--- src/rtl/sq_motion_pkg.sv ---
// Shared types and reset formulas for the square motion sequencer.
// Coordinates are 10-bit unsigned; step arithmetic uses one extra bit.
package sq_motion_pkg;

  localparam int COORD_W = 10;
  localparam int CALC_W  = COORD_W + 1;
  localparam int SIZE_W  = 8;

  // Every square starts moving down; X direction alternates by square index.
  localparam logic DIR_Y_RESET = 1'b1;

  typedef enum logic [1:0] {
    IDLE   = 2'd0,
    UPD_X  = 2'd1,
    UPD_Y  = 2'd2,
    COMMIT = 2'd3
  } state_t;

  function automatic logic [COORD_W-1:0] reset_pos(input int i, input int spacing);
    return COORD_W'(i * spacing);
  endfunction

  function automatic logic reset_dir_x(input int i);
    return ~i[0];
  endfunction

endpackage

--- src/rtl/square_axis_step.sv ---
// One axis of square motion: advance, bounce at the far edge, clamp at zero.
// Purely combinational; the sequencer shares one instance between X and Y.
module square_axis_step
  import sq_motion_pkg::*;
(
  input  logic [COORD_W-1:0] pos,
  input  logic               dir,
  input  logic [COORD_W-1:0] step,
  input  logic [COORD_W-1:0] limit,
  input  logic [SIZE_W-1:0]  size,
  output logic [COORD_W-1:0] next_pos,
  output logic               next_dir
);

  logic [CALC_W-1:0] lim;
  logic [CALC_W-1:0] sum;

  always_comb begin
    // A square larger than the screen collapses the travel range to zero.
    if (CALC_W'(size) > CALC_W'(limit)) begin
      lim = '0;
    end else begin
      lim = CALC_W'(limit) - CALC_W'(size);
    end
    sum      = CALC_W'(pos) + CALC_W'(step);
    next_pos = pos;
    next_dir = dir;
    if (dir) begin
      if (sum >= lim) begin
        next_pos = lim[COORD_W-1:0];
        next_dir = 1'b0;
      end else begin
        next_pos = sum[COORD_W-1:0];
      end
    end else begin
      if (pos <= step) begin
        next_pos = '0;
        next_dir = 1'b1;
      end else begin
        next_pos = pos - step;
      end
    end
  end

endmodule

--- src/rtl/square_motion_sequencer.sv ---
// Per-frame square motion update: sweeps X then Y for each square through one
// shared axis stepper, then publishes all positions to the renderer at once.
module square_motion_sequencer
  import sq_motion_pkg::*;
#(
  parameter int N_SQ      = 4,
  parameter int H_RES     = 640,
  parameter int V_RES     = 480,
  parameter int X_STEP    = 7,
  parameter int Y_STEP    = 6,
  parameter int X_SPACING = 120,
  parameter int Y_SPACING = 100
) (
  input  logic                    clk,
  input  logic                    rst_n,
  input  logic                    frame_tick,
  input  logic                    run,
  input  logic [SIZE_W-1:0]       size,
  output logic                    busy,
  output logic                    upd_done,
  output logic                    overrun,
  output logic [N_SQ*COORD_W-1:0] pos_x,
  output logic [N_SQ*COORD_W-1:0] pos_y
);

  localparam int IDX_W = $clog2(N_SQ);

  state_t              state_reg, state_next;
  logic [IDX_W-1:0]    idx_reg, idx_next;
  logic [SIZE_W-1:0]   size_q;

  logic [COORD_W-1:0]  work_x [N_SQ];
  logic [COORD_W-1:0]  work_y [N_SQ];
  logic [N_SQ-1:0]     dir_x;
  logic [N_SQ-1:0]     dir_y;
  logic [COORD_W-1:0]  pub_x  [N_SQ];
  logic [COORD_W-1:0]  pub_y  [N_SQ];

  logic                start, step_x, step_y, commit;
  logic [COORD_W-1:0]  axis_pos, axis_step, axis_limit, axis_next_pos;
  logic                axis_dir, axis_next_dir;

  always_ff @(posedge clk or negedge rst_n) begin
    if (!rst_n) begin
      state_reg <= IDLE;
      idx_reg   <= '0;
    end else begin
      state_reg <= state_next;
      idx_reg   <= idx_next;
    end
  end

  always_comb begin
    state_next = state_reg;
    idx_next   = idx_reg;
    start      = 1'b0;
    step_x     = 1'b0;
    step_y     = 1'b0;
    commit     = 1'b0;
    case (state_reg)
      IDLE: begin
        if (frame_tick && run) begin
          start      = 1'b1;
          idx_next   = '0;
          state_next = UPD_X;
        end
      end
      UPD_X: begin
        step_x     = 1'b1;
        state_next = UPD_Y;
      end
      UPD_Y: begin
        step_y = 1'b1;
        if (idx_reg == IDX_W'(N_SQ - 1)) begin
          state_next = COMMIT;
        end else begin
          idx_next   = idx_reg + 1'b1;
          state_next = UPD_X;
        end
      end
      COMMIT: begin
        commit     = 1'b1;
        state_next = IDLE;
      end
      default: state_next = IDLE;
    endcase
  end

  assign busy = (state_reg != IDLE);

  // Shared stepper: operands selected by which axis the FSM is on.
  always_comb begin
    if (step_y) begin
      axis_pos   = work_y[idx_reg];
      axis_dir   = dir_y[idx_reg];
      axis_step  = COORD_W'(Y_STEP) + COORD_W'(idx_reg);
      axis_limit = COORD_W'(V_RES);
    end else begin
      axis_pos   = work_x[idx_reg];
      axis_dir   = dir_x[idx_reg];
      axis_step  = COORD_W'(X_STEP) + COORD_W'(idx_reg);
      axis_limit = COORD_W'(H_RES);
    end
  end

  square_axis_step u_axis_step (
    .pos      (axis_pos),
    .dir      (axis_dir),
    .step     (axis_step),
    .limit    (axis_limit),
    .size     (size_q),
    .next_pos (axis_next_pos),
    .next_dir (axis_next_dir)
  );

  always_ff @(posedge clk or negedge rst_n) begin
    if (!rst_n) begin
      size_q   <= '0;
      upd_done <= 1'b0;
      overrun  <= 1'b0;
      for (int i = 0; i < N_SQ; i++) begin
        work_x[i] <= reset_pos(i, X_SPACING);
        work_y[i] <= reset_pos(i, Y_SPACING);
        pub_x[i]  <= reset_pos(i, X_SPACING);
        pub_y[i]  <= reset_pos(i, Y_SPACING);
        dir_x[i]  <= reset_dir_x(i);
        dir_y[i]  <= DIR_Y_RESET;
      end
    end else begin
      upd_done <= commit;
      // A tick landing mid-sweep is dropped but reported.
      overrun  <= frame_tick && busy;
      if (start) begin
        size_q <= size;
      end
      if (step_x) begin
        work_x[idx_reg] <= axis_next_pos;
        dir_x[idx_reg]  <= axis_next_dir;
      end
      if (step_y) begin
        work_y[idx_reg] <= axis_next_pos;
        dir_y[idx_reg]  <= axis_next_dir;
      end
      if (commit) begin
        for (int i = 0; i < N_SQ; i++) begin
          pub_x[i] <= work_x[i];
          pub_y[i] <= work_y[i];
        end
      end
    end
  end

  for (genvar gi = 0; gi < N_SQ; gi++) begin : g_pack
    assign pos_x[gi*COORD_W +: COORD_W] = pub_x[gi];
    assign pos_y[gi*COORD_W +: COORD_W] = pub_y[gi];
  end

endmodule
--- config.mk ---
export PLATFORM = asap7
export DESIGN_NAME = square_motion_sequencer
export DESIGN_NICKNAME = d
export VERILOG_FILES = /design/src/rtl/sq_motion_pkg.sv /design/src/rtl/square_axis_step.sv /design/src/rtl/square_motion_sequencer.sv
export SDC_FILE = /design/constraint.sdc
export NUM_CORES = 1
export LEC_CHECK = 0
export BUFFER_PORTS_ARGS = -buffer_cell BUFx2_ASAP7_75t_R
export CAP_MARGIN = 20
export CORE_UTILIZATION = 55
export CORNER = BC
export CTS_CLUSTER_SIZE = 16
export DETAILED_ROUTE_END_ITERATION = 12
export GPL_TIMING_DRIVEN = 0
export MAX_ROUTING_LAYER = M5
export PLACE_DENSITY = 0.82
export SLEW_MARGIN = 40
export SYNTH_ARGS = -nofsm -noshare
export SYNTH_HDL_FRONTEND = slang
export SYNTH_SLANG_ARGS = --single-unit
export TNS_END_PERCENT = 50
--- constraint.sdc ---
# times in ps, capacitances in fF
create_clock -name clk -period 470 [get_ports clk]
set_input_delay 47 -clock clk [delete_from_list [all_inputs] [get_ports clk]]
set_output_delay 47 -clock clk [all_outputs]
set_load 3 [all_outputs]
# ---- Word-level counts from Yosys, hierarchy flattened
# Index checks and enable logic that the tools add are counted.
dict set report classes {
  n_eq_ne 6
  n_addsub 6
  muxes 40
  bitwise 1
  reduce_logical 8
  n_lt_le_gt_ge 7
}
# operator n
set op_table {}
lappend op_table {{10-bit 2-to-1 mux} 10}
lappend op_table {{40-bit bitwise mux} 2}
lappend op_table {{10-bit binary-select mux with 2-bit select} 2}
lappend op_table {{10-bit demux with 2-bit select} 1}
lappend op_table {{1-bit 2-to-1 mux} 12}
lappend op_table {{10-bit by 4-bit adder with 11-bit output} 1}
lappend op_table {{11-bit greater-or-equal comparator} 1}
lappend op_table {{11-bit 2-to-1 mux} 1}
lappend op_table {{10-bit by 8-bit subtractor with 11-bit output} 1}
lappend op_table {{8-bit by 10-bit > comparator with 1-bit output} 1}
lappend op_table {{10-bit by 4-bit <= comparator with 1-bit output} 1}
lappend op_table {{10-bit by 4-bit subtractor with 10-bit output} 1}
lappend op_table {{3-bit by 2-bit adder with 4-bit output, first input constant} 2}
lappend op_table {{4-bit bitwise mux} 2}
lappend op_table {{2-bit 2-to-1 mux} 4}
lappend op_table {{2-bit one-hot mux with 4 select lines} 1}
lappend op_table {{2-bit == test, second input constant} 3}
lappend op_table {{1-bit binary-select mux with 2-bit select} 2}
lappend op_table {{1-bit logical AND} 4}
lappend op_table {{4-bit 2-to-1 mux} 1}
lappend op_table {{2-bit inequality test, second input constant} 2}
lappend op_table {{2-bit one-hot mux with 2 select lines} 1}
lappend op_table {{2-bit nonzero test} 2}
lappend op_table {{3-bit greater-or-equal comparator, second input constant} 1}
lappend op_table {{other kinds (9)} 9}
dict set report totals {
  elab_cells 91
  regBits 182
}

# ---- Longest topological paths before layout
# Gate-level depths: netlist (run 1).
dict set report depth {
  word_depth 10
  depth_mapped 22
}

# ---- By module
# Synthesis (run 1) repeated with hierarchy kept, for this count alone.
dict set report unflattened {
  cells_unflattened 1094
  hier_area_um2 156.298
}
# module seq_area_each_um2 cells_per_inst instances area_per_inst_um2
set by_module_without_submodules {}
lappend by_module_without_submodules {square_motion_sequencer 68.993 835 1 126.554}
lappend by_module_without_submodules {square_axis_step 0.000 259 1 29.743}

# ---- Worst setup path after synthesis (run 1)
# Ideal clock, no wire load.
dict set report synth_timing {
  path_type {reg-to-reg}
  start {register idx_reg[0]}
  end {register work_y[5] (netlist name)}
  slack_ps 6.5
  stages_incl_launch_ff 20
  required_ps 455.3
  path_buffers 3
  period_less_slack_ps 463.5
  t_arrival_ps 448.9
  setup_ps 14.7
  cell_sequence {DFFASRHQNx1 -> BUFx6f -> BUFx6f -> OR3x1 -> AND2x2 -> OR3x1 -> INVx2 -> FAx1 -> INVx1 -> AND3x1 -> OA211x2 -> OR3x1 -> MAJx2 -> AOI21x1 -> AO221x1 -> AO21x1 -> OA31x2 -> BUFx3 -> AO221x1 -> OA22x2}
}
dict set report synth_between {
  elab_chain_len 10
  word_cells_on_any_way 29
}
# item line_no
set synth_lines {}
lappend synth_lines {{start, declared} square_motion_sequencer.sv:29} ;# logic [IDX_W-1:0] idx_reg, idx_next;
lappend synth_lines {{start signal, assigned} square_motion_sequencer.sv:49} ;# idx_reg <= idx_next;
lappend synth_lines {{2-bit NOT with 3-bit output (not written as such)} {square_motion_sequencer.sv:94, square_motion_sequencer.sv:99, square_motion_sequencer.sv:141}}
lappend synth_lines {{10-bit binary-select mux with 2-bit select, on equally long branches} {square_motion_sequencer.sv:99, square_motion_sequencer.sv:94}}
lappend synth_lines {{10-bit 2-to-1 mux, on equally long branches (2 in a row)} {square_motion_sequencer.sv:99, square_motion_sequencer.sv:94}}
lappend synth_lines {{10-bit 2-to-1 mux} square_motion_sequencer.sv:93} ;# if (step_y) begin
lappend synth_lines {{10-bit by 4-bit adder with 11-bit output} square_axis_step.sv:25} ;# sum = CALC_W'(pos) + CALC_W'(step);
lappend synth_lines {{11-bit greater-or-equal comparator} square_axis_step.sv:29} ;# if (sum >= lim) begin
lappend synth_lines {{10-bit 2-to-1 mux} square_axis_step.sv:29}
lappend synth_lines {{10-bit 2-to-1 mux} square_axis_step.sv:28} ;# if (dir) begin
lappend synth_lines {{40-bit bitwise mux (*)} square_motion_sequencer.sv:141} ;# work_y[idx_reg] <= axis_next_pos;
lappend synth_lines {{end signal, assigned by index} square_motion_sequencer.sv:123} ;# work_y[i] <= reset_pos(i, Y_SPACING);
lappend synth_lines {{end signal, assigned by index} square_motion_sequencer.sv:141}
lappend synth_lines {{end, declared} square_motion_sequencer.sv:33} ;# logic [COORD_W-1:0] work_y [N_SQ];
# Mark *: on every way between the ends. The rest lies on a longest branch, timed or not. The select of a mux whose other input is x is not followed.
# A chain may end at the register's enable or synchronous reset.

# ---- Worst setup path in the final report (run 1)
dict set report layout_timing {
  start {register idx_reg[0]}
  end {register work_y[1] (netlist name)}
}
# The elaborated chain is that of the path after synthesis.

==> results of run 1 <==
[timing repair]
| item | 4_1_cts | 5_1_grt |
|---|---|---|
| gates cloned | 1 | 3 |
| endpoints found under the hold margin | 48 | 0 |
| hold buffers | 9 | 0 |
| gates resized for setup | 28 | 8 |
| endpoints found under the setup margin | 82 | 77 |
| pin swaps | 18 | 11 |
| setup buffers | 11 | 10 |
[synth_stat cells (4+ instances only)]
cell type    instances
OA22x2              20
NAND3x1              4
AO211x2              4
AND3x1              28
OA211x2             37
AOI221x1             4
OA21x2             155
OAI21x1              8
AO221x1             41
AO21x1              42
NAND2x1            173
BUFx6f              12
XOR2x2               4
AND5x1               4
BUFx2               45
XNOR2x2             21
NOR2x1              25
OR3x1               33
INVx1              144
MAJx2                4
AND4x1               5
OR2x2               11
AO32x1               8
AND2x2              41
AOI21x1             10
BUFx3               10
OR4x1               11
DFFASRHQNx1        182
[layout make-up]
type | count | area share [%]
repair buffers | 129 | 5.55
plain buffers | 68 | 3.64
multi-input cells | 721 | 41.1
clock buffers | 20 | 1.97
clock inverters | 12 | 1.15
inverters | 151 | 3.69
tie cells | 182 | 4.24
flip-flops and latches | 182 | 36.8
well taps | 124 | 1.93
[metrics by stage]
stage,hold slack [ps],util [%]
floorplan,21.2,-
global placement,47.3,62.4
detailed placement,47.6,62.6
CTS,3.56,65.6
global route,0.736,66.1
finish,4.40,66.1
[logic make-up (layout without fill, tap and decap cells)]
group	count (synthesis)	count (layout)	synth area share, %
simple gates	346	346	19.8
other cells	1	182	0.0276
xor+xnor	26	26	2.64
flops	182	182	43.5
compound gates	341	342	25.0
fa+ha+maj	7	7	0.717
buf+inv	221	380	8.25
[routing by layer]
layer	wire (µm)	part of all wire, %	vias up
M1	-	-	4281
M2	1260	31	6593
M3	1970	49	1274
M4	667	17	172
M5	125	3.1	0
M6	0	0	0
M7	0	0	-
[final timing paths]
path                             from        end  slack [ps]  cells past startpoint
setup / recovery           idx_reg[0]  work_y[1]         -19                     18
hold / removal                size[2]  size_q[2]           4                      3
setup reg to reg           idx_reg[0]  work_y[1]         -19                     18
hold reg to reg            work_y[21]  pos_y[11]          45                      2
max in group asynchronous       rst_n  pos_x[27]         324                      5
min in group asynchronous       rst_n  pos_y[23]           8                      3
[critical path, stage by stage (launching register included)]
cell and delay [ps]:
DFFASRHQNx1 50, BUFx6f 22, INVx8 10, BUFx12f 17, AOI21x1 16, AOI221x1 18, OR3x1 28, INVx2 10
FAx1 24, AO21x1 24, OA33x2 29, OAI21x1 15, AND3x1 25, XNOR2x2 33, OA221x2 28, AO21x2 25
OA31x2 26, OA221x2 40, OA22x2 27
==> impl_metrics.tcl, run 1 <==
set metrics [dict create \
    status "finished with violations" \
    violations "setup timing" \
    worstSetupPathType "reg -> reg" \
    grt_pass1_vias 10700 \
    die_h_um 19.0 \
    layout.nets 1467 \
    initial_utilization_pct 55.9 \
    die_area_um2 360 \
    start_kind "register" \
    synth_top_area_share_pct 43.5 \
    max_freq_mhz 2040 \
    seq_area_um2 69.0 \
    synth-main-ff-cell "DFFASRHQNx1" \
    area_growth_pct 18.3 \
    viasPerCell 7.75 \
    dr.pass1.iters 4 \
    grt_overflow 0 \
    tightestPinTransition_ps 182 \
    die_x_um 19.0 \
    post-route-drc-count 0 \
    grt_first_pass_wirelength_um 5870 \
    placed_cells 1525 \
    ant_nets 0 \
    maxCapViolations 0 \
    synth_area_leaders "DFFASRHQNx1, OA21x2, NAND2x1, INVx1, AO221x1" \
    place_area_um2 178 \
    multiInputGateArea_um2 77.1 \
    wl_per_cell_um 2.53 \
    root_buffer "BUFx4" \
    grt_usage_pct 17.0 \
    tritoncts "done" \
    setup_viol 64 \
    cts.clk_slew.worst_paths_ps 16 \
    synthCells 1124 \
    hpwl_um 2880 \
    ys_seq_area_share_pct 43.5 \
    cts_buffer_depth 2 \
    drv_slew 0 \
    grt.m2_usage_pct 29.5 \
    gp_congestion 0.688 \
    vias 12300 \
    final_cell_mix "DFFASRHQNx1, TIEHIx1, NAND2x1" \
    hold_class "in -> reg" \
    synth_area_um2 159 \
    port_buffers 94 \
    dp_slack_ps -49.2 \
    rsz0062_at_grt "true" \
    fin_ws_ps -19.4 \
    use_m4_pct 4.47 \
    io_pins 95 \
    layout-drive-gt1-share_pct 38.0 \
    rows 62 \
    synthArstFlopShare_pct 100 \
    worstPathMaxFanout 13 \
    clkSinkCount 182 \
    ys_warn_count 1 \
    ys_types 50 \
    grt_busiest_layer "M2" \
    core_um2 284 \
    syn_area_per_cell_um2 0.141 \
    slew-limit-headroom_pct 43.2 \
    post-route-period-util_pct 104 \
    skew_ps 5.23 \
    tns_ps -778 \
    grt_start_max_net_pins 78 \
    min_period_ps 489 \
    cp.required_ps 528 \
    diodes 0 \
    fin_cells 1589 \
    fin_area_um2 188 \
    ys_seq_elements 182 \
    fillers 1467 \
    grt_use_m3_pct 26.8 \
    end_kind "register" \
    h-tree-depth 4 \
    cts_made_buffers 17 \
    arrival_ps 548 \
    hold_violations 0 \
    totalWireLength_um 4010 \
    insertion_delay_ps 66 \
    synth.largest_area_cell "DFFASRHQNx1" \
    drt_iter0_drc 426 \
]
Power of run 1 is not shown: default switching activity piles up to over one toggle a cycle in this logic, so the estimate is an artifact.
==> run 2: changes to the inputs <==
--- a/config.mk
+++ b/config.mk
@@ -9,11 +9,12 @@
 export CAP_MARGIN = 20
 export CORE_UTILIZATION = 55
 export CORNER = BC
+export CTS_CLUSTER_DIAMETER = 40
 export CTS_CLUSTER_SIZE = 16
 export DETAILED_ROUTE_END_ITERATION = 12
 export GPL_TIMING_DRIVEN = 0
 export MAX_ROUTING_LAYER = M5
-export PLACE_DENSITY = 0.82
+export PLACE_DENSITY = 0.76
 export SLEW_MARGIN = 40
 export SYNTH_ARGS = -nofsm -noshare
 export SYNTH_HDL_FRONTEND = slang
==> run 2 against run 1 <==
- non-clock buffer count is the same
- critical path type unchanged
- hold slack better by 0.99 ps
- wire length shrank 1.3%
- die area is the same
- first-iteration DRC count shrank 3.5%
- the run still ends with setup timing unresolved
==> impl_metrics.tcl, run 2 (synthesis results as in run 1) <==
set metrics [dict create \
    use_m4_pct 3.66 \
    place_area_um2 178 \
    diodes 0 \
    post-route-period-util_pct 103 \
    crit_path_max_incr_delay_ps 50 \
    post-route-drc-count 0 \
    maxCapViolations 0 \
    min-delay-start "size[5]" \
    grt_pass1_vias 10600 \
    worstPathMaxFanout 8 \
    worstSetupPathType "reg -> reg" \
    fin_area_um2 187 \
    drv_slew 0 \
    gp_congestion 0.697 \
    ant_nets 0 \
    hpwl_um 2900 \
    rsz0062_at_grt "true" \
    viasPerCell 7.62 \
    layout-drive-gt1-share_pct 37.9 \
    cts_made_buffers 17 \
    setup_viol 64 \
    grt_use_m3_pct 26.9 \
    cts_buffer_depth 2 \
    r2r_start "idx_reg[0]" \
    crit_chain "BUFx6f -> BUFx12f -> BUFx6f -> OR3x1 -> AND4x1 -> OR3x1 -> INVx2 -> FAx1 -> BUFx3 -> INVx2 -> AND3x1 -> OA211x2 -> OR3x1 -> MAJx2 -> AOI21x1 -> AO221x1 -> AO21x2 -> OA31x2 -> AO221x1 -> BUFx6f -> OA21x2" \
    hold_violations 0 \
    tns_ps -619 \
    rows 62 \
    layout.nets 1466 \
    tritoncts "done" \
    initial_utilization_pct 55.9 \
    core_um2 284 \
    cp.required_ps 519 \
    h-tree-depth 4 \
    arrival_ps 534 \
    drt_iter0_drc 411 \
    dr.pass1.iters 4 \
    cts.clk_slew.worst_paths_ps 15 \
    min_period_ps 484 \
    grt_usage_pct 17.1 \
    die_h_um 19.0 \
    clkSinkCount 182 \
    tightestPinTransition_ps 202 \
    grt_start_max_net_pins 75 \
    grt_busiest_layer "M2" \
    slowest_stage "DFFASRHQNx1" \
    die_x_um 19.0 \
    start_kind "register" \
    max_freq_mhz 2070 \
    violations "setup timing" \
    totalWireLength_um 3960 \
    fillers 1515 \
    hold-path-cell-count 3 \
    hold_class "in -> reg" \
    wl_per_cell_um 2.49 \
    r2r_cells 21 \
    end_kind "register" \
    port_buffers 94 \
    grt_overflow 0 \
    status "finished with violations" \
    final_core_util_pct 66.0 \
    insertion_delay_ps 66 \
    die_area_um2 360 \
    startpoint "idx_reg[0]" \
    grt_first_pass_wirelength_um 5860 \
    grt.m2_usage_pct 30.5 \
    fin_ws_ps -14.2 \
    root_buffer "BUFx4" \
    vias 12100 \
    slew-limit-headroom_pct 37.0 \
    final_cell_mix "DFFASRHQNx1, TIEHIx1, NAND2x1" \
    area_growth_pct 18.1 \
    holdWs_ps 5.38 \
    skew_ps 5.49 \
    io_pins 95 \
]
[run 2: cell types whose count changed in the layout (fill, tap and decap cells not counted), sizes merged]
cell     change
BUF          +1
CKINVDC      -1
OA31         -1
[run 2: timing repair]
item / 4_1_cts / 5_1_grt
endpoints found under the setup margin: 82 / 77
gates cloned: 0 / 0
hold buffers: 9 / 0
pin swaps: 18 / 34
setup buffers: 19 / 5
endpoints found under the hold margin: 42 / 0
gates resized for setup: 30 / 8
[run 2: critical path: cells and delay by family (launching register included)]
family | cells | cell delay (ps)
simple gates | 5 | 97
fa+ha+maj | 2 | 63
buf+inv | 7 | 102
flops | 1 | 50
compound gates | 7 | 147
[run 2: area by class of cell]
| cell class | instances | area, µm² | area share, % |
|---|---|---|---|
| timing repair buffer | 129 | 10.6 | 5.65 |
| tap | 124 | 3.62 | 1.93 |
| buffer | 68 | 6.78 | 3.62 |
| sequential | 182 | 69.0 | 36.8 |
| clock buffer | 21 | 3.82 | 2.04 |
| multi-input combinational | 720 | 77.0 | 41.1 |
| inverter | 151 | 6.93 | 3.69 |
| clock inverter | 11 | 1.74 | 0.926 |
| tie | 182 | 7.96 | 4.25 |
[run 2: final timing paths]
path | endpoint | slack (ps)
worst max-delay path | work_y[36] | -14
worst min-delay path | size_q[5] | 5
worst max register to register | work_y[36] | -14
worst min register to register | pos_x[19] | 44
max in group asynchronous | pos_x[13] | 326
min in group asynchronous | pos_y[10] | 7
[run 2: layer usage]
| metal | routed length, µm | share of wire [%] | vias up |
|---|---|---|---|
| M6 | 0 | 0 | 0 |
| M5 | 128 | 3.2 | 0 |
| M4 | 559 | 14 | 147 |
| M2 | 1340 | 34 | 6526 |
| M7 | 0 | 0 | - |
| M3 | 1930 | 49 | 1155 |
| M1 | - | - | 4276 |
[run 2: through the flow]
stage	cells	setup WS (ps)
after CTS	1583	-7.85
after global placement	1523	-49.8
after detailed placement	1525	-50.3
after floorplan	1305	6.47
after global routing	1588	-16.8
final	1588	-14.2
Power of run 2 is left out for the same reason.
==> run 3: changes to the inputs <==
--- a/config.mk
+++ b/config.mk
@@ -7,6 +7,7 @@
 export LEC_CHECK = 0
 export BUFFER_PORTS_ARGS = -buffer_cell BUFx2_ASAP7_75t_R
 export CAP_MARGIN = 20
+export CORE_ASPECT_RATIO = 1.5
 export CORE_UTILIZATION = 55
 export CORNER = BC
 export CTS_CLUSTER_DIAMETER = 40
==> run 3 against run 2 <==
- the run still ends with setup timing unresolved
- clock skew rose by 6.3 ps
- worst setup slack gained 1.6 ps
- die area is 0.39% higher
- critical endpoint is now work_x[14]
==> impl_metrics.tcl, run 3 (synthesis results as in run 1) <==
set metrics [dict create \
    status "finished with violations" \
    violations "setup timing" \
    r2r_cells 21 \
    end_kind "register" \
    tritoncts "done" \
    cts_buffer_depth 2 \
    diodes 0 \
    dp_slack_ps -50.2 \
    grt_use_m3_pct 29.3 \
    r2r_start "idx_reg[0]" \
    gp_congestion 0.722 \
    holdWs_ps 6.18 \
    layout.nets 1472 \
    viasPerCell 7.45 \
    maxCapViolations 0 \
    post-route-drc-count 0 \
    grt_pass1_vias 10700 \
    h-tree-depth 4 \
    hpwl_um 2980 \
    grt.m2_usage_pct 28.6 \
    root_buffer "BUFx4" \
    arrival_ps 534 \
    worstSetupPathType "reg -> reg" \
    grt_busiest_layer "M3" \
    place_area_um2 179 \
    grt_first_pass_wirelength_um 5990 \
    worstPathMaxFanout 10 \
    setup_viol 64 \
    layout-drive-gt1-share_pct 38.1 \
    core_um2 284 \
    cts_made_buffers 17 \
    die_x_um 15.9 \
    grt_usage_pct 17.5 \
    min_period_ps 483 \
    hold_class "in -> reg" \
    drt_iter0_drc 339 \
    start_kind "register" \
    min-delay-start "size[1]" \
    cp.required_ps 521 \
    tightestPinTransition_ps 176 \
    max_freq_mhz 2070 \
    wl_per_cell_um 2.48 \
    r2r-end "work_x[14]" \
    die_area_um2 362 \
    rows 76 \
    initial_utilization_pct 55.9 \
    port_buffers 94 \
    post-route-period-util_pct 103 \
    final_cell_mix "DFFASRHQNx1, TIEHIx1, NAND2x1" \
    fin_cells 1622 \
    use_m4_pct 3.00 \
    io_pins 95 \
    fin_ws_ps -12.6 \
    critPathCapture "work_x[14]" \
    totalWireLength_um 4020 \
    area_growth_pct 19.2 \
    ant_nets 0 \
    clkSinkCount 182 \
    fin_area_um2 189 \
    insertion_delay_ps 71 \
    grt_overflow 0 \
    vias 12100 \
    grt_start_max_net_pins 75 \
    placed_cells 1553 \
    hold_violations 0 \
    r2r_setup_slack_ps -13 \
    startpoint "idx_reg[0]" \
    skew_ps 11.7 \
    die_h_um 22.8 \
    slew-limit-headroom_pct 44.9 \
    dr.pass1.iters 4 \
    drv_slew 0 \
    cts.clk_slew.worst_paths_ps 14 \
    rsz0062_at_grt "true" \
]
==> run 3: how the worst min path moves through the flow <==
stage | end | slack [ps] | cells past startpoint
6_report | size_q[1] | 6 | 3
5_1_grt | size_q[3] | 3 | 3
4_1_cts | size_q[1] | 4 | 3
3_5_place_dp | dir_x[1] | 48 | 2
3_3_place_gp | dir_y[3] | 48 | 2
2_1_floorplan | dir_x[0] | 21 | 0
==> run 3: repair_timing <==
action	CTS	global route
pin swaps	32	13
endpoints found under the hold margin	42	0
hold buffers	9	0
cloned	3	0
resized for setup	31	4
endpoints found under the setup margin	82	81
setup buffers	19	9
==> run 3: worst max-delay path, cell delays in order (launching register included) <==
cell,delay [ps]
DFFASRHQNx1,49
BUFx6f,22
BUFx12f,16
AND2x4,14
AOI21x1,13
AOI221x1,22
OR3x1,31
INVx2,10
FAx1,24
INVx1,16
AND3x1,22
OAI22x1,8
OA211x2,31
BUFx6f,18
NAND2x1,12
AND2x2,16
AO221x1,21
AO21x2,25
OA31x2,28
BUFx3,22
AO221x1,23
OA21x2,16
==> run 3: cell type report <==
class	count	area (µm²)
multi-input combinational	721	77.2
clock buffer	18	3.54
timing repair buffer	135	11.3
inverter	151	6.91
sequential	182	69.0
tie	182	7.96
fill	1552	94.5
buffer	67	6.65
clock inverter	14	2.19
tap	152	4.43
==> run 3: stage by stage <==
stage / TNS, ps / utilization (%)
floorplan: 0 / -
global placement: -2976 / 62.7
detailed placement: -3090 / 63.0
CTS: -287 / 66.3
global route: -920 / 66.7
finish: -574 / 66.7
==> run 3: layer usage <==
metal | part of all wire [%] | routed length, µm
M7 | 0 | 0
M6 | 0 | 0
M5 | 4.4 | 176
M4 | 12 | 483
M3 | 53 | 2120
M2 | 31 | 1240
Power of run 3 is left out for the same reason.
